[src/rtl/adc_pkg.sv]
// Shared types, widths and helpers for the ADC capture/averaging path.
// Latency: n/a (declarations only).
// Backpressure: n/a.
package adc_pkg;

  // Widths of the default build (12-bit AD9226, averaging up to 2^4 samples).
  localparam int ADC_DATA_W       = 12;
  localparam int ADC_AVG_MAX_LOG2 = 4;
  localparam int ACC_W            = ADC_DATA_W + ADC_AVG_MAX_LOG2;
  localparam int CNT_W            = ADC_AVG_MAX_LOG2;

  typedef logic [ADC_DATA_W-1:0] adc_sample_t;

  // Offset binary <-> two's complement is a flip of the word MSB. The word
  // travels zero-extended in 32 bits so callers with any width <= 32 can use it.
  function automatic logic [31:0] offs_to_twos(input logic [31:0] word, input int width);
    return word ^ (32'd1 << (width - 1));
  endfunction

endpackage

[src/rtl/adc_capture_avg_if.sv]
// Valid/ready stream carrying averaged ADC words towards the packetiser.
// Latency: none (wires only).
// Backpressure: a word moves only on a cycle where m_valid and m_ready are both high.
//  m_data  : NUM_CH*DATA_W result word, ch0 in LSBs
//  m_valid : producer has a word
//  m_ready : consumer accepts the word
interface adc_capture_avg_if #(
  parameter int W = 12
);
  logic [W-1:0] m_data;
  logic         m_valid;
  logic         m_ready;

  modport master (output m_data, output m_valid, input m_ready);
  modport slave  (input m_data, input m_valid, output m_ready);
endinterface

[src/rtl/sync_fifo.sv]
// Generic single-clock first-word-fall-through FIFO with occupancy output.
// Latency: a written word is visible on rd_dat the cycle after the write edge.
// Backpressure: writes when full are ignored unless a read happens on the same edge.
//  clk, rst_n      : clock, async active-low reset (pointers and level only)
//  wr_en, wr_dat   : write request and data
//  rd_en, rd_dat   : read (pop) request, head word (0 when empty)
//  level/full/empty: occupancy status
module sync_fifo #(
  parameter int WIDTH = 12,
  parameter int DEPTH = 8
) (
  input  logic                     clk,
  input  logic                     rst_n,
  input  logic                     wr_en,
  input  logic [WIDTH-1:0]         wr_dat,
  input  logic                     rd_en,
  output logic [WIDTH-1:0]         rd_dat,
  output logic [$clog2(DEPTH):0]   level,
  output logic                     full,
  output logic                     empty
);

  localparam int AW = $clog2(DEPTH);

  logic [WIDTH-1:0] mem [DEPTH];
  logic [AW-1:0]    wr_ptr;
  logic [AW-1:0]    rd_ptr;
  logic [AW:0]      level_q;
  logic             wr_fire;
  logic             rd_fire;

  assign full    = (level_q == (AW+1)'(DEPTH));
  assign empty   = (level_q == '0);
  assign rd_fire = rd_en && !empty;
  // A read on the same edge frees the slot, so a full FIFO still takes the write.
  assign wr_fire = wr_en && (!full || rd_fire);
  assign level   = level_q;
  assign rd_dat  = empty ? '0 : mem[rd_ptr];

  // Storage carries no reset; the pointers define what is valid.
  always_ff @(posedge clk) begin
    if (wr_fire) begin
      mem[wr_ptr] <= wr_dat;
    end
  end

  // Pointers wrap naturally (DEPTH is a power of two); level tells full from empty.
  always_ff @(posedge clk or negedge rst_n) begin
    if (!rst_n) begin
      wr_ptr  <= '0;
      rd_ptr  <= '0;
      level_q <= '0;
    end else begin
      if (wr_fire) begin
        wr_ptr <= wr_ptr + AW'(1);
      end
      if (rd_fire) begin
        rd_ptr <= rd_ptr + AW'(1);
      end
      case ({wr_fire, rd_fire})
        2'b10:   level_q <= level_q + (AW+1)'(1);
        2'b01:   level_q <= level_q - (AW+1)'(1);
        default: level_q <= level_q;
      endcase
    end
  end

endmodule

[src/rtl/adc_capture_avg.sv]
// ADC capture: input register chain, per-channel block averaging, format conversion, output FIFO.
// Latency: with n=0 a sample on data_in before edge k is on m_data after edge k+SYNC_STAGES+1.
// Backpressure: m_ready stalls the FIFO only; capture never stalls, results arriving at a full
//  FIFO are dropped and flagged in sticky overflow.
//  sys_clk, reset_n : clock, async active-low reset
//  data_in          : NUM_CH offset-binary ADC words, ch0 in LSBs
//  enable           : capture enable; low discards the block in progress
//  avg_log2         : averaging exponent n (clamped to AVG_MAX_LOG2)
//  fmt_twos         : 1 = two's complement output, 0 = offset binary
//  m_if             : valid/ready result stream (head of FIFO, 0 when empty)
//  fill_level       : FIFO occupancy
//  overflow         : sticky drop flag, cleared by clr_overflow pulse
module adc_capture_avg
  import adc_pkg::*;
#(
  parameter int DATA_W       = 12,
  parameter int NUM_CH       = 1,
  parameter int SYNC_STAGES  = 2,
  parameter int AVG_MAX_LOG2 = 4,
  parameter int FIFO_DEPTH   = 8
) (
  input  logic                            sys_clk,
  input  logic                            reset_n,
  input  logic [NUM_CH*DATA_W-1:0]        data_in,
  input  logic                            enable,
  input  logic [$clog2(AVG_MAX_LOG2+1)-1:0] avg_log2,
  input  logic                            fmt_twos,
  adc_capture_avg_if.master               m_if,
  output logic [$clog2(FIFO_DEPTH):0]     fill_level,
  output logic                            overflow,
  input  logic                            clr_overflow
);

  localparam int WORD_W   = NUM_CH * DATA_W;
  localparam int ACC_BITS = DATA_W + AVG_MAX_LOG2;
  localparam int CNT_BITS = (AVG_MAX_LOG2 > 0) ? AVG_MAX_LOG2 : 1;
  localparam int LOG_BITS = $clog2(AVG_MAX_LOG2 + 1);

  // ---------------------------------------------------------------- input chain
  // Free-running: the chain keeps loading even while capture is disabled.
  for (genvar g = 0; g < SYNC_STAGES; g++) begin : g_sync
    logic [WORD_W-1:0] q;
    logic [WORD_W-1:0] d;
    if (g == 0) begin : g_head
      assign d = data_in;
    end else begin : g_tail
      assign d = g_sync[g-1].q;
    end
    always_ff @(posedge sys_clk or negedge reset_n) begin
      if (!reset_n) begin
        q <= '0;
      end else begin
        q <= d;
      end
    end
  end

  logic [WORD_W-1:0] sample;
  assign sample = g_sync[SYNC_STAGES-1].q;

  // ---------------------------------------------------------------- block control
  logic [CNT_BITS-1:0] cnt_q;
  logic [LOG_BITS-1:0] n_q;
  logic [LOG_BITS-1:0] n_in;
  logic [LOG_BITS-1:0] n_cur;
  logic                blk_last;

  assign n_in  = (avg_log2 > LOG_BITS'(AVG_MAX_LOG2)) ? LOG_BITS'(AVG_MAX_LOG2) : avg_log2;
  // The exponent is taken fresh on the first sample of a block and held until
  // the block closes, so a mid-block change only affects the next block.
  assign n_cur = (cnt_q == '0) ? n_in : n_q;
  assign blk_last = (cnt_q == CNT_BITS'((32'd1 << n_cur) - 32'd1));

  // ---------------------------------------------------------------- per-channel averaging
  logic [WORD_W-1:0] res_dat;

  for (genvar c = 0; c < NUM_CH; c++) begin : g_ch
    logic [ACC_BITS-1:0] acc_q;
    logic [ACC_BITS-1:0] sum;
    logic [DATA_W-1:0]   avg;

    // The sample of the closing edge is folded in combinationally so the block
    // needs exactly 2^n edges, then the sum is truncated by the shift.
    assign sum = acc_q + ACC_BITS'(sample[c*DATA_W +: DATA_W]);
    assign avg = DATA_W'(sum >> n_cur);
    assign res_dat[c*DATA_W +: DATA_W] =
      fmt_twos ? DATA_W'(offs_to_twos(32'(avg), DATA_W)) : avg;

    always_ff @(posedge sys_clk or negedge reset_n) begin
      if (!reset_n) begin
        acc_q <= '0;
      end else if (!enable || blk_last) begin
        acc_q <= '0;
      end else begin
        acc_q <= sum;
      end
    end
  end

  // One register stage between the averager and the FIFO write port.
  logic              push_q;
  logic [WORD_W-1:0] push_dat_q;

  always_ff @(posedge sys_clk or negedge reset_n) begin
    if (!reset_n) begin
      cnt_q      <= '0;
      n_q        <= '0;
      push_q     <= 1'b0;
      push_dat_q <= '0;
    end else if (!enable) begin
      cnt_q  <= '0;
      push_q <= 1'b0;
    end else begin
      push_q <= blk_last;
      if (cnt_q == '0) begin
        n_q <= n_in;
      end
      if (blk_last) begin
        cnt_q      <= '0;
        push_dat_q <= res_dat;
      end else begin
        cnt_q <= cnt_q + CNT_BITS'(1);
      end
    end
  end

  // ---------------------------------------------------------------- output FIFO
  logic              fifo_full;
  logic              fifo_empty;
  logic              pop;
  logic              drop;
  logic [WORD_W-1:0] fifo_dat;

  assign pop  = !fifo_empty && m_if.m_ready;
  assign drop = push_q && fifo_full && !pop;

  sync_fifo #(
    .WIDTH (WORD_W),
    .DEPTH (FIFO_DEPTH)
  ) u_fifo (
    .clk    (sys_clk),
    .rst_n  (reset_n),
    .wr_en  (push_q),
    .wr_dat (push_dat_q),
    .rd_en  (pop),
    .rd_dat (fifo_dat),
    .level  (fill_level),
    .full   (fifo_full),
    .empty  (fifo_empty)
  );

  assign m_if.m_data  = fifo_dat;
  assign m_if.m_valid = !fifo_empty;

  // A drop on the same edge as a clear keeps the flag set.
  always_ff @(posedge sys_clk or negedge reset_n) begin
    if (!reset_n) begin
      overflow <= 1'b0;
    end else if (drop) begin
      overflow <= 1'b1;
    end else if (clr_overflow) begin
      overflow <= 1'b0;
    end
  end

endmodule

[src/flat_wrapper.sv]
// flat-port wrapper written by rule: the top's interface ports become plain ports
module adc_capture_avg_flat import adc_pkg::*;
#(
  parameter int DATA_W       = 12,
  parameter int NUM_CH       = 1,
  parameter int SYNC_STAGES  = 2,
  parameter int AVG_MAX_LOG2 = 4,
  parameter int FIFO_DEPTH   = 8
)
  (sys_clk, reset_n, data_in, enable, avg_log2, fmt_twos, fill_level, overflow, clr_overflow, m_if_m_data, m_if_m_valid, m_if_m_ready);
  adc_capture_avg_if #(.W(12)) m_if_i ();
  input  logic sys_clk;
  input  logic reset_n;
  input  logic [NUM_CH*DATA_W-1:0] data_in;
  input  logic enable;
  input  logic [$clog2(AVG_MAX_LOG2+1)-1:0] avg_log2;
  input  logic fmt_twos;
  output logic [$clog2(FIFO_DEPTH):0] fill_level;
  output logic overflow;
  input  logic clr_overflow;
  output wire logic [$bits(m_if_i.m_data)-1:0] m_if_m_data;
  output wire logic [$bits(m_if_i.m_valid)-1:0] m_if_m_valid;
  input wire logic [$bits(m_if_i.m_ready)-1:0] m_if_m_ready;
  assign m_if_m_data = m_if_i.m_data;
  assign m_if_m_valid = m_if_i.m_valid;
  assign m_if_i.m_ready = m_if_m_ready;
  adc_capture_avg #(.DATA_W(DATA_W), .NUM_CH(NUM_CH), .SYNC_STAGES(SYNC_STAGES), .AVG_MAX_LOG2(AVG_MAX_LOG2), .FIFO_DEPTH(FIFO_DEPTH)) u_core (.sys_clk(sys_clk), .reset_n(reset_n), .data_in(data_in), .enable(enable), .avg_log2(avg_log2), .fmt_twos(fmt_twos), .m_if(m_if_i), .fill_level(fill_level), .overflow(overflow), .clr_overflow(clr_overflow));
endmodule
[config.mk]
export PLATFORM = ihp-sg13g2
export DESIGN_NAME = adc_capture_avg_flat
export DESIGN_NICKNAME = d
export VERILOG_FILES = /design/src/rtl/adc_pkg.sv /design/src/rtl/adc_capture_avg_if.sv /design/src/rtl/sync_fifo.sv /design/src/rtl/adc_capture_avg.sv /design/src/flat_wrapper.sv
export SDC_FILE = /design/constraint.sdc
export NUM_CORES = 1
export LEC_CHECK = 0
export BUFFER_PORTS_ARGS = -buffer_cell sg13g2_buf_2
export CAP_MARGIN = 20
export CORE_MARGIN = 25
export CORE_UTILIZATION = 60
export DETAILED_ROUTE_END_ITERATION = 16
export PLACE_DENSITY = 0.81
export RECOVER_POWER = 100
export SETUP_SLACK_MARGIN = 0.02
export SLEW_MARGIN = 0
export SYNTH_ARGS = -nofsm -noshare
export SYNTH_HDL_FRONTEND = slang
export SYNTH_HIERARCHICAL = 1
export SYNTH_SLANG_ARGS = --single-unit
[constraint.sdc]
create_clock -name sys_clk -period 4.2 [get_ports sys_clk]
set_input_delay 0.63 -clock sys_clk [delete_from_list [all_inputs] [get_ports sys_clk]]
set_output_delay 0.63 -clock sys_clk [all_outputs]
set_load 0.02 [all_outputs]
==> results.sh, run 1 <==
export IMPL_max_cap_violations=0
export IMPL_ys_warn_count=5
export IMPL_worst_clock_skew_ps=11.2
export IMPL_hold_path_startpoint="u_core/g_sync[0].q[7]"
export IMPL_routed_wl_um=28500
export IMPL_n_tap_cell=0
export IMPL_final_layout_size_suffix_gt1_share_pct=6.71
export IMPL_gr_total_overflow=0
export IMPL_worstPathBufferInverterCount=4
export IMPL_utilization_pct=70.2
export IMPL_route_metal4_wl_um=768
export IMPL_syn_to_final_growth_pct=13.3
export IMPL_place_hpwl_um=20800
export IMPL_ant_nets=0
export IMPL_grt_pass1_wl_um=46200
export IMPL_n_antenna_cell=0
export IMPL_synthFlopType="dfrbpq_1"
export IMPL_seq_area_frac_synth_pct=48.9
export IMPL_cp_cell_sequence="nor4_1 -> mux2_1 -> buf_1 -> buf_1 -> buf_1 -> buf_1 -> and2_1 -> o21ai_1 -> nor2_1 -> nand4_1 -> o21ai_1 -> mux2_1 -> o21ai_1"
export IMPL_synthTopCellsByArea="dfrbpq_1, mux2_1, o21ai_1"
export IMPL_grt_max_degree=17
export IMPL_startpoint="u_core/cnt_q[0]"
export IMPL_rsz0062_at_grt="no"
export IMPL_stdcell_area_mm2=0.0190
export IMPL_drt_iter0_drc=391
export IMPL_power_density_mw_per_mm2=374
export IMPL_nFillCells=1197
export IMPL_critPathTopFamily="simple AND/OR/NAND/NOR gates"
export IMPL_antenna_found_initial=0
export IMPL_place_congestion=0.482
export IMPL_metal3_length_um=11900
export IMPL_hold_end="u_core/g_sync[1].q[7]"
export IMPL_cts_setup_buffers=0
export IMPL_cts_clk_slew_worst_paths_ps=30
export IMPL_drc=0
export IMPL_fmax_ghz=0.367
export IMPL_place_ws_ps=1520
export IMPL_drt_vias_per_instance=6.32
export IMPL_crit_top_cell="buf_1"
export IMPL_wl_metal2_um=15800
export IMPL_violations="fanout limit"
export IMPL_cts_buffers=49
export IMPL_r2r_start="u_core/cnt_q[0]"
export IMPL_cp_required_ps=4450
export IMPL_outcome="finished with violations"
export IMPL_holdPathStages=0
export IMPL_routedWlPerCell_um=25.1
export IMPL_r2r_slack_ps=1470
export IMPL_cts_tree="built"
export IMPL_cts_buffer_depth=3
export IMPL_worst_pin_slew_ps=700
export IMPL_min_path_type="reg2reg"
export IMPL_hold_viol=0
export IMPL_syn_area_mm2=0.0167
export IMPL_finalCriticalPeriod_ps=2730
export IMPL_ctsResizeCount=0
export IMPL_total_power_mw=7.08
export IMPL_placed_cell_area_mm2=0.0175
export IMPL_root_buffer="buf_8"
export IMPL_slew_viol_final=0
export IMPL_h_tree_depth=5
export IMPL_syn_avg_cell_area_um2=17.7
export IMPL_clk_latency_ps=370
export IMPL_startpoint_type="flip-flop"
export IMPL_cpMaxStageDelayCell="nor4_1"
export IMPL_path_class="reg2reg"
export IMPL_die_height_um=217
export IMPL_leakagePower_nw=632
export IMPL_synth_cell_types=37
export IMPL_die_x_um=217
export IMPL_portBuffers=38
export IMPL_stdcell_count=1133
export IMPL_yosysTopAreaCellShare_pct=48.9
export IMPL_regArea_mm2=0.00818
export IMPL_synth_ff_latch_count=167
export IMPL_coreArea_mm2=0.0270
export IMPL_io_pins=39
export IMPL_drv_fanout=1
export IMPL_endpoint_kind="flip-flop"
export IMPL_fin_nets=1149
export IMPL_holdWs_ps=191
export IMPL_peakVddDrop_uv=7390
export IMPL_netlist_instances=947
export IMPL_grtUsageTotal_pct=8.10
export IMPL_die_area_mm2=0.0471
export IMPL_cts_sinks=167
export IMPL_synth_area_leader_cell="dfrbpq_1"
export IMPL_max_stage_delay_ps=600
export IMPL_fin_tns_setup_ps=0
export IMPL_drtPass1Iterations=5
export IMPL_multi_input_area_mm2=0.00747
export IMPL_relSlewSlack_pct=72.1
export IMPL_place_inst=1077
export IMPL_postCtsHoldBufs=0
export IMPL_rows=43
export IMPL_finalWorstSetupSlack_ps=1470
export IMPL_cp_max_fo=8
export IMPL_ff2ff_path_depth=13
export IMPL_post_route_period_util_pct=64.9
export IMPL_grt_pass1_vias=7215
export IMPL_arrival_ps=2970
export IMPL_start_util_pct=61.9
export IMPL_reg2reg_to="u_core/push_dat_q[3]"
export IMPL_num_vias=7157
export IMPL_finalSetupViolCount=0
Yosys cell counts, types with 13 or more instances:
cell type and n:
a21oi_1 32, a221oi_1 18, a22oi_1 37, and2_1 19
and3_1 18, buf_1 58, buf_2 20, dfrbpq_1 167
inv_1 22, mux2_1 112, nand2_1 53, nand2b_1 64
nand3_1 18, nand4_1 18, nor2_1 71, nor2b_1 16
nor3_1 13, o21ai_1 86, xnor2_1 25
where the power goes:
group	switching (mW)	internal, mW
sequential	0.232	2.87
combinational	1.33	0.991
clock	0.520	1.13
kinds of logic after synthesis:
| kind of cell | after synthesis | share of synthesized area, % |
|---|---|---|
| AO/OA/AOI/OAI | 183 | 11.1 |
| XOR/XNOR | 36 | 3.13 |
| buffers and inverters | 112 | 6.22 |
| flip-flops | 167 | 48.9 |
| multiplexers | 112 | 12.2 |
| other | 1 | 0.0434 |
| AND/OR/NAND/NOR | 336 | 18.4 |
metal layers:
layer | vias up | global-route usage (%) | part of all wire, %
Metal1 | 3712 | - | -
Metal3 | 143 | 11.9 | 42
Metal2 | 3300 | 21.5 | 56
Metal4 | 2 | 0.0736 | 2.7
Metal5 | - | 0 | 0.011
worst max path at each step:
stage | to | slack (ps) | depth (start not counted)
after floorplan | u_core/push_dat_q[9] | 2320 | 12
after global placement | u_core/push_dat_q[1] | 1620 | 13
after detailed placement | u_core/push_dat_q[3] | 1520 | 13
after CTS | u_core/push_dat_q[3] | 1490 | 13
after global routing | u_core/push_dat_q[3] | 1270 | 13
final | u_core/push_dat_q[3] | 1470 | 13
flip-flops by register name, summed over array words and instances (netlist names):
signal	cells
u_core/cnt_q	4
u_core/g_ch.acc_q	16
u_core/g_sync.q	24
u_core/n_q	3
u_core/overflow	1
u_core/push_dat_q	12
u_core/push_q	1
u_core/u_fifo/level	4
u_core/u_fifo/mem	96
u_core/u_fifo/rd_ptr	3
u_core/u_fifo/wr_ptr	3
layout by cell type (no fill, tap or decap), drive strengths merged:
| master | count |
|---|---|
| buf | 174 |
| dfrbpq | 167 |
| mux2 | 112 |
| tiehi | 96 |
| o21ai | 86 |
| nor2 | 72 |
| nand2b | 64 |
| nand2 | 54 |
| a22oi | 37 |
| a21oi | 34 |
| inv | 29 |
| xnor2 | 25 |
| and2 | 19 |
| nand4 | 18 |
| and3 | 18 |
| a221oi | 18 |
| nand3 | 18 |
| nor2b | 18 |
| nor3 | 15 |
| nor4 | 15 |
| xor2 | 11 |
| or2 | 10 |
| a21o | 8 |
| or4 | 5 |
| nand3b | 4 |
| or3 | 4 |
| and4 | 2 |
cell type report:
cell class / instances / area share, %
Inverter: 22 / 0.632
Timing Repair Buffer: 125 / 4.97
Clock inverter: 7 / 0.201
Sequential cell: 167 / 43.2
Multi-Input combinational cell: 667 / 39.4
Clock buffer: 49 / 7.94
Tie cell: 96 / 3.68
Power figures use the tool's default switching activity.
==> run 2, diff against run 1 <==
--- a/config.mk
+++ b/config.mk
@@ -8,9 +8,9 @@
 export BUFFER_PORTS_ARGS = -buffer_cell sg13g2_buf_2
 export CAP_MARGIN = 20
 export CORE_MARGIN = 25
-export CORE_UTILIZATION = 60
+export CORE_UTILIZATION = 56
 export DETAILED_ROUTE_END_ITERATION = 16
-export PLACE_DENSITY = 0.81
+export PLACE_DENSITY = 0.79
 export RECOVER_POWER = 100
 export SETUP_SLACK_MARGIN = 0.02
 export SLEW_MARGIN = 0
==> constraint.sdc (replaced) <==
create_clock -name sys_clk -period 2.4 [get_ports sys_clk]
set_input_delay 0.36 -clock sys_clk [delete_from_list [all_inputs] [get_ports sys_clk]]
set_output_delay 0.36 -clock sys_clk [all_outputs]
set_load 0.02 [all_outputs]
==> run 2 against run 1 <==
  * The run still ends with fanout limit unresolved
  * Global-route usage fell by 0.23 points
  * Register-to-register slack lost 1200 ps
  * Setup slack worse by 1200 ps
  * Cell count rose by 1.2%
  * Sequential share of layout area decreased by 0.26 points
  * Clock power rose by 76%
  * Critical endpoint is now u_core/push_dat_q[9]
  * Largest power group unchanged
  * Highest routed layer is now Metal4
==> results.sh, run 2 (synthesis gave the netlist of run 1 again) <==
export IMPL_arrival_ps=2380
export IMPL_clk_latency_ps=380
export IMPL_use_metal4_pct=0.0628
export IMPL_worst_clock_skew_ps=16.5
export IMPL_die_x_um=223
export IMPL_gr_total_overflow=0
export IMPL_multi_input_area_mm2=0.00748
export IMPL_critical_path_endpoint="u_core/push_dat_q[9]"
export IMPL_cts_clk_slew_worst_paths_ps=30
export IMPL_power_density_mw_per_mm2=651
export IMPL_use_metal2_pct=20.8
export IMPL_routed_wl_um=28600
export IMPL_swShare_pct=29.3
export IMPL_cp_cell_sequence="xnor2_1 -> nor4_2 -> inv_1 -> a21o_1 -> a221oi_1 -> buf_1 -> or2_1 -> mux2_1 -> o21ai_1 -> a221oi_1 -> nor4_1"
export IMPL_cpMaxStageDelayCell="dfrbpq_1"
export IMPL_metal3_usage_pct=11.6
export IMPL_postCtsHoldBufs=0
export IMPL_ant_nets=0
export IMPL_cts_buffers=49
export IMPL_final_layout_size_suffix_gt1_share_pct=6.80
export IMPL_drtPass1Iterations=5
export IMPL_grt_busiest_layer="Metal2"
export IMPL_r2r_slack_ps=240
export IMPL_startpoint="u_core/g_sync[1].q[6]"
export IMPL_num_vias=7166
export IMPL_leakagePower_nw=764
export IMPL_reg2reg_to="u_core/push_dat_q[9]"
export IMPL_io_pins=39
export IMPL_grt_max_degree=17
export IMPL_place_congestion=0.474
export IMPL_largest_register_ffs=96
export IMPL_drc=0
export IMPL_p_comb_share_pct=32.8
export IMPL_cts_sinks=167
export IMPL_startpoint_type="flip-flop"
export IMPL_endpoint_kind="flip-flop"
export IMPL_rsz0062_at_grt="yes"
export IMPL_coreArea_mm2=0.0293
export IMPL_mostFrequentLayoutCell="dfrbpq_1"
export IMPL_cts_buffer_depth=3
export IMPL_fin_tns_setup_ps=0
export IMPL_portBuffers=38
export IMPL_h_tree_depth=5
export IMPL_placed_cell_area_mm2=0.0176
export IMPL_place_ws_ps=201
export IMPL_antenna_found_initial=0
export IMPL_drt_vias_per_instance=6.25
export IMPL_max_cap_violations=0
export IMPL_routedWlPerCell_um=24.9
export IMPL_max_stage_delay_ps=260
export IMPL_finalWorstSetupSlack_ps=244
export IMPL_grt_pass1_wl_um=45700
export IMPL_slew_viol_final=0
export IMPL_drv_fanout=1
export IMPL_post_route_period_util_pct=89.8
export IMPL_min_path_type="in2reg"
export IMPL_rows=45
export IMPL_cts_tree="built"
export IMPL_die_height_um=223
export IMPL_start_util_pct=57.0
export IMPL_p_int_mw=8.77
export IMPL_switching_power_mw=3.64
export IMPL_final_cell_mix="dfrbpq_1, buf_1, mux2_1"
export IMPL_worst_pin_slew_ps=805
export IMPL_r2r_start="u_core/g_sync[1].q[6]"
export IMPL_place_hpwl_um=21000
export IMPL_die_area_mm2=0.0496
export IMPL_grt_pass1_vias=7144
export IMPL_stdcell_area_mm2=0.0191
export IMPL_clkPwrFrac_pct=23.3
export IMPL_hold_viol=0
export IMPL_finalCriticalPeriod_ps=2160
export IMPL_regArea_mm2=0.00818
export IMPL_finalSetupViolCount=0
export IMPL_nFillCells=1393
export IMPL_violations="fanout limit"
export IMPL_fmax_ghz=0.464
export IMPL_n_antenna_cell=0
export IMPL_syn_to_final_growth_pct=14.0
export IMPL_ff2ff_path_depth=11
export IMPL_root_buffer="buf_8"
export IMPL_top_register="u_core/u_fifo/mem"
export IMPL_cp_max_fo=8
export IMPL_peakVddDrop_uv=9360
export IMPL_seq_power_share_pct=43.8
export IMPL_largestRegisters="u_core/u_fifo/mem (96), u_core/g_sync.q (24), u_core/g_ch.acc_q (16)"
export IMPL_crit_top_cell="a221oi_1"
export IMPL_utilization_pct=65.1
export IMPL_cp_required_ps=2620
export IMPL_fin_nets=1163
export IMPL_relSlewSlack_pct=67.9
export IMPL_outcome="finished with violations"
export IMPL_n_tap_cell=0
export IMPL_drt_iter0_drc=408
export IMPL_grtUsageTotal_pct=7.87
export IMPL_path_class="reg2reg"
==> run 2: worst max-delay path: cells and delay by family (launching register included) <==
family | cells | cell delay [ps]
compound gates | 4 | 480
xor+xnor | 1 | 260
buf+inv | 2 | 230
flops | 1 | 260
mux | 1 | 190
simple gates | 3 | 590
==> run 2: worst min path at each step <==
stage | from | to | slack, ps | cells past startpoint
final | data_in[10] | u_core/g_sync[0].q[10] | 80 | 1
after global routing | data_in[1] | u_core/g_sync[0].q[1] | 50 | 1
after CTS | data_in[4] | u_core/g_sync[0].q[4] | 50 | 1
after detailed placement | u_core/g_sync[0].q[0] | u_core/g_sync[1].q[0] | 180 | 0
after floorplan | u_core/g_sync[0].q[0] | u_core/g_sync[1].q[0] | 180 | 0
after global placement | u_core/g_sync[0].q[6] | u_core/g_sync[1].q[6] | 180 | 0
==> run 2: area by class of cell <==
cell class              count  area share (%)
clock buffers              49            7.89
clock inverters             7           0.200
inverters                  22           0.628
multi-input cells         667            39.2
flip-flops and latches    167            42.9
tie cells                  96            3.65
repair buffers            139            5.48
==> run 2: power by group through the flow <==
stage,Combinational (mW),Sequential (mW),Clock (mW)
5_1_grt,4.52,5.52,3.06
3_3_place_gp,4.03,5.45,0
3_5_place_dp,4.10,5.47,0
4_1_cts,4.15,5.45,2.93
2_1_floorplan,3.24,5.28,0
6_report,4.07,5.44,2.90
==> run 2: timing repair <==
action | in CTS | in global routing
setup buffers | 0 | 1
setup endpoints to repair | 0 | 3
resized for setup | 0 | 1
==> run 2: stage by stage <==
step	total power [mW]	cells	hold WS (ps)
after global placement	9.47	1090	184
after global routing	13.1	1147	48.9
after detailed placement	9.58	1090	184
final	12.4	1147	80.4
after CTS	12.5	1146	53.3
after floorplan	8.53	1042	184
==> run 2: per-layer routing <==
metal   share of wire [%]  vias up  wire [um]
Metal3                 41      161      11600
Metal5                  0        -          0
Metal1                  -     3739          -
Metal4                3.1        0        872
Metal2                 56     3266      16100
==> run 3, diff against run 2 <==
--- a/config.mk
+++ b/config.mk
@@ -10,7 +10,7 @@
 export CORE_MARGIN = 25
 export CORE_UTILIZATION = 56
 export DETAILED_ROUTE_END_ITERATION = 16
-export PLACE_DENSITY = 0.79
+export PLACE_DENSITY = 0.88
 export RECOVER_POWER = 100
 export SETUP_SLACK_MARGIN = 0.02
 export SLEW_MARGIN = 0
==> run 3 against run 2 <==
  * Utilization down 0.062 points
  * The run still ends with fanout limit unresolved
  * Critical path type unchanged
  * Sequential power about the same
  * Cell area about the same
  * Largest power group unchanged
  * Clock power is essentially flat
  * Wire length grew 2.2%
  * Non-clock buffer count down 3
  * Setup slack worse by 49 ps
  * Clock skew is 9.7 ps lower
==> results.sh, run 3 (synthesis gave the netlist of run 1 again) <==
export IMPL_antenna_found_initial=0
export IMPL_coreArea_mm2=0.0293
export IMPL_finalSetupViolCount=0
export IMPL_die_area_mm2=0.0496
export IMPL_drtPass1Iterations=5
export IMPL_ctsResizeCount=0
export IMPL_final_layout_size_suffix_gt1_share_pct=7.17
export IMPL_cts_buffer_depth=3
export IMPL_place_congestion=0.476
export IMPL_top_register="u_core/u_fifo/mem"
export IMPL_clk_latency_ps=370
export IMPL_fin_tns_setup_ps=0
export IMPL_nFillCells=1380
export IMPL_routedWlPerCell_um=25.5
export IMPL_worst_clock_skew_ps=6.78
export IMPL_arrival_ps=2450
export IMPL_final_cell_mix="dfrbpq_1, mux2_1, buf_1"
export IMPL_regArea_mm2=0.00818
export IMPL_gr_total_overflow=0
export IMPL_outcome="finished with violations"
export IMPL_drt_iter0_drc=533
export IMPL_drv_fanout=1
export IMPL_reg2reg_to="u_core/push_dat_q[9]"
export IMPL_mostFrequentLayoutCell="dfrbpq_1"
export IMPL_grt_pass1_wl_um=46100
export IMPL_drc=0
export IMPL_io_pins=39
export IMPL_post_route_period_util_pct=91.9
export IMPL_grtUsageTotal_pct=7.94
export IMPL_max_cap_violations=0
export IMPL_rows=45
export IMPL_place_hpwl_um=20900
export IMPL_start_util_pct=57.0
export IMPL_endpoint_kind="flip-flop"
export IMPL_die_height_um=223
export IMPL_grt_pass1_vias=7045
export IMPL_ff2ff_path_depth=11
export IMPL_r2r_slack_ps=190
export IMPL_root_buffer="buf_8"
export IMPL_critical_path_endpoint="u_core/push_dat_q[9]"
export IMPL_cp_max_fo=8
export IMPL_multi_input_area_mm2=0.00748
export IMPL_cp_required_ps=2650
export IMPL_hold_path_startpoint="data_in[1]"
export IMPL_syn_to_final_growth_pct=13.9
export IMPL_total_power_mw=12.4
export IMPL_path_class="reg2reg"
export IMPL_startpoint_type="flip-flop"
export IMPL_largest_register_ffs=96
export IMPL_startpoint="u_core/cnt_q[0]"
export IMPL_routed_wl_um=29200
export IMPL_peakVddDrop_uv=11100
export IMPL_drt_vias_per_instance=6.38
export IMPL_relSlewSlack_pct=77.1
export IMPL_grt_max_degree=17
export IMPL_rsz0062_at_grt="no"
export IMPL_fin_nets=1160
export IMPL_portBuffers=38
export IMPL_n_tap_cell=0
export IMPL_die_x_um=223
export IMPL_ant_nets=0
export IMPL_cts_tree="built"
export IMPL_cts_sinks=167
export IMPL_fmax_ghz=0.454
export IMPL_finalCriticalPeriod_ps=2210
export IMPL_h_tree_depth=5
export IMPL_leakagePower_nw=771
export IMPL_n_antenna_cell=0
export IMPL_largestRegisters="u_core/u_fifo/mem (96), u_core/g_sync.q (24), u_core/g_ch.acc_q (16)"
export IMPL_cts_clk_slew_worst_paths_ps=30
export IMPL_power_density_mw_per_mm2=653
export IMPL_num_vias=7297
export IMPL_worst_pin_slew_ps=575
export IMPL_slew_viol_final=0
export IMPL_violations="fanout limit"
export IMPL_min_path_type="in2reg"
export IMPL_hold_viol=0
export IMPL_cts_buffers=49
export IMPL_r2r_start="u_core/cnt_q[0]"
==> run 3: cell types whose count changed in the layout (fill, tap and decap cells not counted) <==
cell     change
buf_1        -8
a21oi_2      -1
a21oi_1      +1
buf_2        +5
==> run 3: worst max-delay path, cell delays in order, from the launching register on <==
cell and delay (ps):
dfrbpq_1 230, nor4_1 410, buf_1 210, mux2_1 230, nor2_1 80, o21ai_1 60, a22oi_1 120, nand2_1 200
inv_1 210, nand4_1 150, a221oi_1 120, nor4_1 70
==> run 3: per-stage QoR <==
stage | setup WS (ps) | instance area (um2) | util (%) | cells | hold slack (ps)
2_1_floorplan | 520 | 17400 | - | 1042 | 184
3_3_place_gp | 341 | 17600 | 59.9 | 1087 | 184
3_5_place_dp | 258 | 17600 | 59.9 | 1087 | 184
4_1_cts | 233 | 19100 | 65.2 | 1143 | 45.0
5_1_grt | 31.2 | 19000 | 65.0 | 1144 | 33.4
6_report | 195 | 19000 | 65.0 | 1144 | 72.2
==> run 3: final cells by class <==
class                           instances  area share, %
Clock buffer                           49           7.90
Tie cell                               96           3.66
Multi-Input combinational cell        667           39.3
Timing Repair Buffer                  136           5.42
Clock inverter                          7          0.200
Sequential cell                       167           42.9
Inverter                               22          0.629
==> run 3: layer usage <==
layer / track usage (%) / routed length [um] / up-vias
Metal1: - / - / 3742
Metal2: 21.0 / 15800 / 3303
Metal5: 0 / 0 / -
Metal3: 11.6 / 11900 / 252
Metal4: 0.233 / 1580 / 0
==> run 3: worst min path at each step <==
| stage | end | slack, ps | cells after the start |
|---|---|---|---|
| after floorplan | u_core/g_sync[1].q[0] | 180 | 0 |
| after global placement | u_core/g_sync[1].q[4] | 180 | 0 |
| after detailed placement | u_core/g_sync[1].q[7] | 180 | 0 |
| after CTS | u_core/g_sync[0].q[3] | 50 | 1 |
| after global routing | u_core/g_sync[0].q[4] | 30 | 1 |
| final | u_core/g_sync[0].q[1] | 70 | 1 |
==> run 3: what timing repair did <==
action / 4_1_cts / 5_1_grt
hold buffers: 0 / 0
setup buffers: 0 / 1
setup endpoints to repair: 0 / 1
==> run 3: power breakdown <==
group	total, mW	internal, mW	switching (mW)
Combinational	4.11	1.76	2.35
Clock	2.89	1.98	0.903
Sequential	5.45	5.03	0.424
